`src/rtl/net_edge_pkg.sv`:
```
// Shared types and constants for the two-net edge recorder.
package net_edge_pkg;

    localparam int DEF_TS_W = 16;

    localparam logic [1:0] SRC_J    = 2'b01;
    localparam logic [1:0] SRC_K    = 2'b10;
    localparam logic [1:0] SRC_BOTH = 2'b11;

    typedef struct packed {
        logic [1:0]          src;
        logic [DEF_TS_W-1:0] ts;
    } evt_rec_t;

endpackage

```
`src/rtl/net_edge_fifo.sv`:
```
// First-word-fall-through FIFO of event records; head is read straight from storage.
// Latency: a pushed record reaches the head one cycle later (no bypass).
// Backpressure: push taken when not full or when a pop happens the same cycle; pop ignored when empty.
module net_edge_fifo
    import net_edge_pkg::*;
#(
    parameter int  DEPTH = 4,
    parameter type rec_t = evt_rec_t
) (
    input  logic                   clk_i,
    input  logic                   rst_ni,
    input  logic                   push,
    input  rec_t                   wr_dat,
    input  logic                   pop,
    output rec_t                   rd_dat,
    output logic                   full,
    output logic                   empty,
    output logic [$clog2(DEPTH):0] level
);
    localparam int AW = $clog2(DEPTH);

    rec_t        mem [DEPTH];
    logic [AW:0] wr_ptr;
    logic [AW:0] rd_ptr;
    logic        push_ok;
    logic        pop_ok;

    // One extra pointer bit tells full from empty when the indices match.
    assign empty   = (wr_ptr == rd_ptr);
    assign full    = (wr_ptr[AW] != rd_ptr[AW]) && (wr_ptr[AW-1:0] == rd_ptr[AW-1:0]);
    assign pop_ok  = pop & ~empty;
    assign push_ok = push & (~full | pop_ok);
    assign rd_dat  = mem[rd_ptr[AW-1:0]];

    always_ff @(posedge clk_i) begin
        if (push_ok) begin
            mem[wr_ptr[AW-1:0]] <= wr_dat;
        end
    end

    always_ff @(posedge clk_i or negedge rst_ni) begin
        if (!rst_ni) begin
            wr_ptr <= '0;
            rd_ptr <= '0;
            level  <= '0;
        end else begin
            if (push_ok) begin
                wr_ptr <= wr_ptr + (AW+1)'(1);
            end
            if (pop_ok) begin
                rd_ptr <= rd_ptr + (AW+1)'(1);
            end
            case ({push_ok, pop_ok})
                2'b10:   level <= level + (AW+1)'(1);
                2'b01:   level <= level - (AW+1)'(1);
                default: level <= level;
            endcase
        end
    end

endmodule

```
`src/rtl/net_edge_recorder.sv`:
```
// Timestamps rising edges on two async nets and queues {src, ts} records for a valid/ready consumer.
// Latency: 2 cycles from first capture of an input change to evt_valid_o.
// Backpressure: full FIFO without a same-cycle pop drops the event, sets overflow and counts it.
module net_edge_recorder
    import net_edge_pkg::*;
#(
    parameter int DEPTH  = 4,
    parameter int TS_W   = DEF_TS_W,
    parameter int DROP_W = 8
) (
    input  logic                   clk_i,
    input  logic                   rst_ni,
    input  logic                   j_i,
    input  logic                   k_i,
    output logic                   evt_valid_o,
    input  logic                   evt_ready_i,
    output logic [1:0]             evt_src_o,
    output logic [TS_W-1:0]        evt_ts_o,
    output logic [$clog2(DEPTH):0] level_o,
    output logic                   overflow_o,
    output logic [DROP_W-1:0]      drop_cnt_o,
    input  logic                   clear_i
);
    typedef struct packed {
        logic [1:0]      src;
        logic [TS_W-1:0] ts;
    } rec_t;

    logic [1:0]      sync1;
    logic [1:0]      sync2;
    logic [1:0]      hist;
    logic [1:0]      rise;
    logic [TS_W-1:0] ts_q;
    logic            evt;
    logic            pop;
    logic            push;
    logic            drop;
    logic            full;
    logic            empty;
    rec_t            wr_rec;
    rec_t            head;

    // Bit 0 carries j, bit 1 carries k throughout.
    always_ff @(posedge clk_i or negedge rst_ni) begin
        if (!rst_ni) begin
            sync1 <= '0;
            sync2 <= '0;
            hist  <= '0;
            ts_q  <= '0;
        end else begin
            sync1 <= {k_i, j_i};
            sync2 <= sync1;
            hist  <= sync2;
            ts_q  <= ts_q + TS_W'(1);
        end
    end

    assign rise       = sync2 & ~hist;
    assign evt        = |rise;
    assign wr_rec.src = rise;
    assign wr_rec.ts  = ts_q;

    assign pop  = evt_valid_o & evt_ready_i;
    assign push = evt & (~full | pop);
    assign drop = evt & full & ~pop;

    always_ff @(posedge clk_i or negedge rst_ni) begin
        if (!rst_ni) begin
            overflow_o <= 1'b0;
            drop_cnt_o <= '0;
        end else if (drop) begin
            overflow_o <= 1'b1;
            if (clear_i) begin
                drop_cnt_o <= DROP_W'(1);
            end else if (drop_cnt_o != '1) begin
                drop_cnt_o <= drop_cnt_o + DROP_W'(1);
            end
        end else if (clear_i) begin
            overflow_o <= 1'b0;
            drop_cnt_o <= '0;
        end
    end

    net_edge_fifo #(
        .DEPTH (DEPTH),
        .rec_t (rec_t)
    ) u_fifo (
        .clk_i  (clk_i),
        .rst_ni (rst_ni),
        .push   (push),
        .wr_dat (wr_rec),
        .pop    (pop),
        .rd_dat (head),
        .full   (full),
        .empty  (empty),
        .level  (level_o)
    );

    // Storage is not reset, so the head fields are forced to 0 while nothing is queued.
    assign evt_valid_o = ~empty;
    assign evt_src_o   = empty ? 2'b00 : head.src;
    assign evt_ts_o    = empty ? '0 : head.ts;

endmodule

```
`config.mk`:
```
export PLATFORM = asap7
export DESIGN_NAME = net_edge_recorder
export DESIGN_NICKNAME = d
export VERILOG_FILES = /design/src/rtl/net_edge_pkg.sv /design/src/rtl/net_edge_fifo.sv /design/src/rtl/net_edge_recorder.sv
export SDC_FILE = /design/constraint.sdc
export NUM_CORES = 1
export LEC_CHECK = 0
export ABC_AREA = 0
export BUFFER_PORTS_ARGS = -buffer_cell BUFx2_ASAP7_75t_R
export CAP_MARGIN = 20
export CORE_UTILIZATION = 60
export CORNER = BC
export CTS_BUF_LIST = BUFx8_ASAP7_75t_R
export DETAILED_ROUTE_END_ITERATION = 10
export PLACE_DENSITY = 0.85
export SLEW_MARGIN = 40
export SYNTH_ARGS = -nofsm -noshare
export SYNTH_HDL_FRONTEND = slang
export SYNTH_SLANG_ARGS = --single-unit
```
`constraint.sdc`:
```
# times in ps, capacitances in fF
create_clock -name clk_i -period 420 [get_ports clk_i]
set_input_delay 84 -clock clk_i [delete_from_list [all_inputs] [get_ports clk_i]]
set_output_delay 84 -clock clk_i [all_outputs]
set_load 5 [all_outputs]
```
==> summary by stage, run 1 <==
Placement
Once detailed placement completed, the half-perimeter wirelength came to 849 um. At the end of routability-driven placement, the weighted congestion stood at 0.530. The cell area after placement is 81.3 um2. The count of input and output buffers is 36.

STA
In the finished design, the share of the clock period the worst path needs comes to 82.6%. The clock arrives with 3.21 ps of skew. The final number of hold-violating endpoints is 0. Setup repair after global routing left no endpoint under its margin. The worst slew margin relative to its limit is 58.3%. Setup violations remaining at the end of the flow were counted as 0. The fmax is 2880 MHz. In the final timing run, aggregate negative setup slack is 0 ps. The final count of pins violating max slew is 0. The minimum clock period after layout is 347 ps. The slew at the pin closest to its max-slew limit is 133 ps.

Finish
Leaving out fill and tap cells, the most frequent cell in the layout is NAND2x1_ASAP7_75t_R. Leaving out fill and tap cells, the most frequent cells in the layout are 79 x NAND2x1_ASAP7_75t_R, 72 x DFFHQNx1_ASAP7_75t_R, 60 x INVx1_ASAP7_75t_R, 55 x OA21x2_ASAP7_75t_R, 46 x AND2x2_ASAP7_75t_R. Of the cells placed in the final design, the portion with a size suffix greater than 1 is 36.4%. The layout filler cell count is 661. Relative to the synthesized area, the layout overhead comes to 8.15%. After the last flow step, the layout net total stands at 611. The end-of-flow core utilization is 66.9%. The number of antenna diodes in the final layout is 0. After routing the design area is 83.6 um2.

Synth
In this run, synthesis produced a sequential element count of 112. Counting distinct cell types in the post-synthesis netlist gives 27. The cell count after synthesis is 556. The largest area contributor in the netlist is DFFHQNx1_ASAP7_75t_R. Ranked by total cell area, the synthesized netlist is headed by DFFHQNx1_ASAP7_75t_R 27%, DFFASRHQNx1_ASAP7_75t_R 20%, NAND2x1_ASAP7_75t_R 8.9%. Dividing the synthesized area by the synthesized cell count gives 0.139 um2. Of the synthesized area, sequential elements account for 46.8%. The proportion of netlist area held by the largest area contributor is 27.2%.

For this run, the number of Yosys warnings is 1. In this run the cell area of the synthesized design comes to 77.3 um2.

Worst setup path
The biggest fanout along the worst timing path is 24. The endpoint kind of the worst setup timing path is an output port. The critical path start-end classification is reg -> out.

The startpoint class of the critical path is a register. At the worst endpoint, the required time is 336 ps. Data arrives at the worst endpoint at 263 ps.

Global route
Summed over all layers, the global routing overflow is 0. The first global-routing pass estimated 2050 um of wire. The via count of the first global-routing pass is 4542.

In the global route stage, overall resource usage came out at 8.78%. The maximum number of pins on one net before global-route repair is 76.

Route
The number of violations reported at the end of detailed-routing iteration 0 is 77. For this run, the detailed router's first-pass iteration total came to 3. The total wirelength of the detailed-routed design is 1230 um. The vias per cell is 6.93. Dividing the detail-routed wire length by the instance count gives 1.78 um. Across all layers, the routed design uses 4794 vias. The number of nets with antenna violations after detailed routing is 0.

The detailed-route DRC error count is 0.

Worst hold path
The worst hold path belongs to the class reg -> reg.

Power and ir drop
Power spread over the standard cell area amounts to 25400 mW/mm2. Of the total power, the share spent switching nets is 38.0%. The share of total power dissipated in sequential elements is 36.0%. The maximum vdd ir drop is 11.8 mV. The internal portion of the total power is 1320 uW.

The net switching power is 806 uW. The analysis attributes to cell leakage a power of 0.0469 uW. The part of the total power dissipated in combinational logic is 51.8%. The clock share of power is 12.2%.

Run
Across the run, the number of max-cap violations was 0.

Clock network
The CTS sink count is 112. In this run the deepest clock path goes through 2 buffers. In this run the clock root is driven by a BUFx8_ASAP7_75t_R.

The number of buffers added by the clock tree synthesis step is 9. The deepest level of the CTS H-tree is 3. The clock transition at the registers of the reported paths is 15 ps. The hold buffer count at cts is 0.

TritonCTS built the clock tree. The clock network latency to the later pin of the worst-skew pair is 43 ps. The post-cts gate resize count is 0. In this run the post-CTS setup repair buffer count came out at 0.

Floorplanning
The floorplan has 41 rows. The height of the die is 13.4 um. 37 I/O pins were placed. The placeable core region is 125 um2. The starting density of the core is 61.9%. The die covers 178 um2.

The die is 13.4 um wide.

Status
The flow ran to the end, and the final reports show no timing, DRC or antenna violations.
## cell families (layout without fill, tap and decap cells)
group,Yosys count,in the layout,synth area share (%)
simple gates,167,167,19.3
flops,112,112,46.8
xor+xnor,25,25,5.19
buf+inv,103,118,7.64
compound gates,148,148,21.1
other cells,1,40,0.0566
## sequential cells by signal (all words and copies together) (netlist names)
name and cells:
u_fifo.mem 72, ts_q 16, drop_cnt_o 8, u_fifo.level 3
u_fifo.rd_ptr 3, u_fifo.wr_ptr 3, hist 2, sync1 2
sync2 2, overflow_o 1
## final cells by class
cell class | count | area, um2 | share of cell area (%)
clock inverters | 6 | 0.525 | 0.628
tie cells | 40 | 1.75 | 2.09
repair buffers | 42 | 3.21 | 3.84
well taps | 82 | 2.39 | 2.86
clock buffers | 10 | 1.75 | 2.09
multi-input cells | 340 | 35.2 | 42.1
flip-flops and latches | 112 | 36.2 | 43.2
inverters | 60 | 2.62 | 3.14
## synthesized netlist by cell type
library cell and number:
AND5x1_ASAP7_75t_R 1, OR3x1_ASAP7_75t_R 7, DFFHQNx1_ASAP7_75t_R 72, XNOR2x2_ASAP7_75t_R 12
AO31x2_ASAP7_75t_R 1, OR4x1_ASAP7_75t_R 10, AND4x1_ASAP7_75t_R 7, NAND2x1_ASAP7_75t_R 79
BUFx4f_ASAP7_75t_R 1, AND3x1_ASAP7_75t_R 10, BUFx2_ASAP7_75t_R 35, OR5x1_ASAP7_75t_R 1
AO21x1_ASAP7_75t_R 12, OA21x2_ASAP7_75t_R 55, DFFASRHQNx1_ASAP7_75t_R 40, AO22x1_ASAP7_75t_R 2
OAI21x1_ASAP7_75t_R 8, OA211x2_ASAP7_75t_R 36, AOI21x1_ASAP7_75t_R 33, AOI22x1_ASAP7_75t_R 1
XOR2x2_ASAP7_75t_R 13, TIEHIx1_ASAP7_75t_R 1, OR2x2_ASAP7_75t_R 1, BUFx3_ASAP7_75t_R 7
INVx1_ASAP7_75t_R 60, NOR2x1_ASAP7_75t_R 5, AND2x2_ASAP7_75t_R 46
## final timing paths
kind,startpoint,end,slack [ps],cells past startpoint
max,u_fifo.wr_ptr[1],evt_ts_o[11],73,4
min,sync1[0],sync2[0],32,1
max reg2reg,u_fifo.wr_ptr[1],u_fifo.mem[1][17],132,6
min reg2reg,sync1[0],sync2[0],32,1
max in group asynchronous,rst_ni,ts_q[7],331,1
min in group asynchronous,rst_ni,sync2[1],63,1
## critical path: stages, from the launching register on
cell	delay [ps]
DFFASRHQNx1_ASAP7_75t_R	67
XOR2x2_ASAP7_75t_R	36
OR3x1_ASAP7_75t_R	64
OA21x2_ASAP7_75t_R	28
BUFx2_ASAP7_75t_R	20
## per-stage QoR
| step | std cells | hold slack, ps | setup slack, ps | power, uW |
|---|---|---|---|---|
| 6_report | 692 | 32.1 | 72.9 | 2120 |
| 3_3_place_gp | 676 | 31.6 | 125 | 1860 |
| 4_1_cts | 692 | 32.3 | 69.7 | 2130 |
| 3_5_place_dp | 676 | 32.1 | 119 | 1880 |
| 5_1_grt | 692 | 33.8 | 61.2 | 2190 |
| 2_1_floorplan | 595 | 28.8 | 144 | 1710 |
## routing by layer
metal / wire (um) / vias to the layer above / part of all wire (%) / track usage (%)
M7: 0 / - / 0 / 0
M6: 0 / 0 / 0 / 0
M5: 25 / 0 / 2.0 / 2.02
M4: 102 / 30 / 8.3 / 2.89
M3: 654 / 226 / 53 / 19.1
M2: 448 / 2668 / 36 / 18.8
M1: - / 1870 / - / -
## power groups by stage
stage          Clock (uW)  Sequential, uW  Combinational, uW
2_1_floorplan           0             759                952
3_3_place_gp            0             776               1090
3_5_place_dp            0             779               1100
4_1_cts               262             766               1110
5_1_grt               272             775               1150
6_report              259             765               1100
(Power assumes the default switching activity.)
==> run 2, diff against run 1 <==
--- a/config.mk
+++ b/config.mk
@@ -5,7 +5,7 @@
 export SDC_FILE = /design/constraint.sdc
 export NUM_CORES = 1
 export LEC_CHECK = 0
-export ABC_AREA = 0
+export ABC_AREA = 1
 export BUFFER_PORTS_ARGS = -buffer_cell BUFx2_ASAP7_75t_R
 export CAP_MARGIN = 20
 export CORE_UTILIZATION = 60
==> constraint.sdc (replaced) <==
# times in ps, capacitances in fF
create_clock -name clk_i -period 327 [get_ports clk_i]
set_input_delay 65.4 -clock clk_i [delete_from_list [all_inputs] [get_ports clk_i]]
set_output_delay 65.4 -clock clk_i [all_outputs]
set_load 5 [all_outputs]
==> summary by stage, run 2 <==
Placement
The cell count after placement is 736 (was 676). The detailed placer's ending HPWL is 886 um (was 849 um). The cell area after placement is 85.7 um2 (was 81.3 um2). The count of input and output buffers is 36 (unchanged). The weighted congestion reported at the end of routability-driven placement was 0.550 (was 0.530).

Worst setup path
The critical path buffer and inverter count is 2 (was 1). Cell-by-cell listing of the critical path: BUFx3 > NOR2x1 > AO22x1 > OA21x2 > BUFx2 (was XOR2x2 > OR3x1 > OA21x2 > BUFx2). The startpoint class of the critical path is a register (unchanged). The endpoint kind of the worst setup timing path was an output port (unchanged). The biggest fanout along the worst timing path came to 18 (was 24). The critical path start-end classification is reg -> out (unchanged). The critical path's largest stage delay came to 68 ps (was 67 ps). The slowest library cell on the worst path is DFFASRHQNx1_ASAP7_75t_R (unchanged). The arrival time of data at the critical path endpoint is 253 ps (was 263 ps).

The worst path required time was 262 ps (was 336 ps). The kind of cell with the highest combined delay on the critical path is flip-flops (unchanged).

Finish
The number of flip-flops under the largest register name is 72 (unchanged). The layout overhead on the synthesized area came to 7.63% (was 8.15%). The layout net count is 670 (was 611).

The final standard cell count with taps included and fillers excluded is 755 (was 692). The most common library cell in the layout ignoring fill and taps was INVx1_ASAP7_75t_R (was NAND2x1_ASAP7_75t_R). The fraction of final layout cells with drive strength greater than 1 came to 25.0% (was 36.4%). The design area is 88.3 um2 (was 83.6 um2). The count of antenna diodes in the layout was 0 (unchanged). Most used cells in the layout excluding fill and tap cells: 107 x INVx1_ASAP7_75t_R, 72 x DFFHQNx1_ASAP7_75t_R, 59 x NOR2x1_ASAP7_75t_R, 53 x OAI21x1_ASAP7_75t_R (was 79 x NAND2x1_ASAP7_75t_R, 72 x DFFHQNx1_ASAP7_75t_R, 60 x INVx1_ASAP7_75t_R, 55 x OA21x2_ASAP7_75t_R, 46 x AND2x2_ASAP7_75t_R).

The end-of-flow core utilization is 65.2% (was 66.9%).

Global route
The total global routing overflow is 0 (unchanged). The maximum number of pins on one net before global-route repair is 41 (was 76). The overall global routing resource usage is 8.52% (was 8.78%).

The global-route wire length before repair was 2110 um (was 2050 um). The via count of the first global-routing pass was 4517 (was 4542).

Clock network
The clock network latency to the later pin of the worst-skew pair was 42 ps (was 43 ps). The cell chosen for the clock root is BUFx8_ASAP7_75t_R (unchanged). The hold buffer count at cts is 0 (unchanged).

The clock transition at the registers of the reported paths came to 16 ps (was 15 ps). The deepest level of the CTS H-tree is 3 (unchanged). The number of buffers added by the clock tree synthesis step is 9 (unchanged). The CTS sink count is 112 (unchanged). The TritonCTS clock tree is built (unchanged). The maximum number of buffers from clock root to sink is 2 (unchanged).

Synth
The count of different cell masters after synthesis is 28 (was 27). The most instantiated flip-flop cell in the synthesis netlist was DFFHQNx1_ASAP7_75t_R (unchanged). The number of warning messages in the yosys log is 1 (unchanged). The area of the mapped netlist is 82.0 um2 (was 77.3 um2). The proportion of netlist area held by the largest area contributor is 25.6% (was 27.2%).

The proportion of register bits with asynchronous set or reset after synthesis is 35.7% (unchanged). The cell count after synthesis is 606 (was 556). Synth area leaders: DFFHQNx1_ASAP7_75t_R 26%, DFFASRHQNx1_ASAP7_75t_R 18%, OAI21x1_ASAP7_75t_R 7.5% (was DFFHQNx1_ASAP7_75t_R 27%, DFFASRHQNx1_ASAP7_75t_R 20%, NAND2x1_ASAP7_75t_R 8.9%). The synthesized area per cell is 0.135 um2 (was 0.139 um2).

The largest area contributor in the netlist was DFFHQNx1_ASAP7_75t_R (unchanged). Top cell types by occurrence after synthesis: 107 x INVx1_ASAP7_75t_R, 72 x DFFHQNx1_ASAP7_75t_R, 60 x NOR2x1_ASAP7_75t_R (was 79 x NAND2x1_ASAP7_75t_R, 72 x DFFHQNx1_ASAP7_75t_R, 60 x INVx1_ASAP7_75t_R). The sequential-to-total area share from yosys stat is 44.1% (was 46.8%).

The total of flip-flops plus latches after synthesis is 112 (unchanged). The most common cell in the netlist is INVx1_ASAP7_75t_R (was NAND2x1_ASAP7_75t_R).

Power and ir drop
The maximum vdd ir drop is 7.01 mV (was 11.8 mV). The leakage power of the design is 0.0488 uW (was 0.0469 uW). The post-layout total power came to 2050 uW (was 2120 uW).

The power density over the cells is 23200 mW/mm2 (was 25400 mW/mm2).

Floorplanning
The placeable core region was 135 um2 (was 125 um2). The number of top-level pins is 37 (unchanged). The height of the die is 13.7 um (was 13.4 um). The starting density of the core is 60.6% (was 61.9%). The area enclosed by the die boundary is 187 um2 (was 178 um2).

The x dimension of the die is 13.7 um (was 13.4 um). The placement row count is 43 (was 41).

STA
The final count of pins violating max slew is 0 (unchanged). The final period utilization is 97.4%. The number of failing setup endpoints in the final timing report was 0 (unchanged). Static timing analysis puts the maximum clock frequency at 3140 MHz. The maximum clock skew at final layout was 3.07 ps (was 3.21 ps). The sum of negative setup slack is 0 ps (unchanged).

The final number of hold-violating endpoints is 0 (unchanged). The slew at the pin closest to its max-slew limit is 139 ps (was 133 ps). The worst slew margin relative to its limit is 56.6% (was 58.3%).

RSZ-0062 raised after global routing: no (unchanged). Counting I/O delays and the setup requirement, the final critical path takes 318 ps.

Route
The number of nets with antenna violations after detailed routing is 0 (unchanged). The number of violations reported at the end of detailed-routing iteration 0 is 46 (was 77). The detailed-route via count is 4899 (was 4794). The vias per cell is 6.49 (was 6.93). The detail-routed net length per standard cell is 1.68 um (was 1.78 um). The detailed-route DRC error count is 0 (unchanged).

The number of search-and-repair iterations in the first detailed-routing pass came to 3 (unchanged). The total wirelength of the detailed-routed design is 1270 um (was 1230 um).

Status
Status: completed (unchanged).

Worst hold path
The kind of path behind the tightest hold check is in -> reg (was reg -> reg).

Run
The number of max-cap violations is 0 (unchanged).
## run 2: cell types whose count changed after synthesis, sizes merged, moves of 26 or more
| cell | delta |
|---|---|
| NOR2 | +59 |
| INV | +48 |
| OAI21 | +45 |
| AND2 | -39 |
| OA211 | -36 |
| AO21 | +31 |
| AOI21 | -26 |
## run 2: logic make-up (layout without fill, tap and decap cells)
family	count (synthesis)	in the layout	share of synthesized area, %
AOI/OAI and AO/OA	173	173	22.7
xor gates and xnor gates	29	29	5.73
buffers and inverters	147	171	10.6
DFF	112	112	44.1
other	1	40	0.0533
and+or+nand+nor	144	144	16.9
## run 2: where the power goes
group,internal (uW),total [uW],switching [uW]
registers,640,711,70.5
clock network,147,320,173
logic,433,1020,586
total,1220,2050,829
## run 2: area by class of cell
class                           instances  area (um2)
Clock buffer                           10        1.75
Clock inverter                          6       0.408
Fill cell                             654        47.2
Inverter                              108        4.74
Multi-Input combinational cell        346        37.2
Sequential cell                       112        36.2
Tap cell                               86        2.51
Tie cell                               40        1.75
Timing Repair Buffer                   47        3.76
## run 2: timing repair
action                                  in CTS  in global routing
setup buffers                                0                  3
gates resized for setup                      0                  1
endpoints found under the setup margin       0                 18
## run 2: metrics by stage
stage	setup WS, ps	hold WS (ps)
2_1_floorplan	85.6	28.3
3_3_place_gp	57.7	30.9
3_5_place_dp	53.1	31.3
4_1_cts	5.35	19.6
5_1_grt	0.739	17.7
6_report	8.60	21.9
## run 2: worst paths after layout
| path | from | end | slack, ps | depth (start not counted) |
|---|---|---|---|---|
| setup / recovery | u_fifo.rd_ptr[1] | evt_ts_o[14] | 9 | 5 |
| hold / removal | j_i | sync1[0] | 22 | 1 |
| setup reg to reg | u_fifo.rd_ptr[0] | u_fifo.mem[2][4] | 60 | 9 |
| hold reg to reg | sync1[0] | sync2[0] | 31 | 1 |
| max in group asynchronous | rst_ni | ts_q[14] | 252 | 1 |
| min in group asynchronous | rst_ni | drop_cnt_o[4] | 46 | 1 |
## run 2: routing by layer
| layer | vias to the layer above | routed length, um | GRT usage [%] |
|---|---|---|---|
| M5 | 0 | 32 | 2.82 |
| M7 | - | 0 | 0 |
| M3 | 225 | 638 | 17.2 |
| M6 | 0 | 0 | 0 |
| M1 | 1957 | - | - |
| M4 | 31 | 104 | 1.85 |
| M2 | 2686 | 498 | 19.8 |
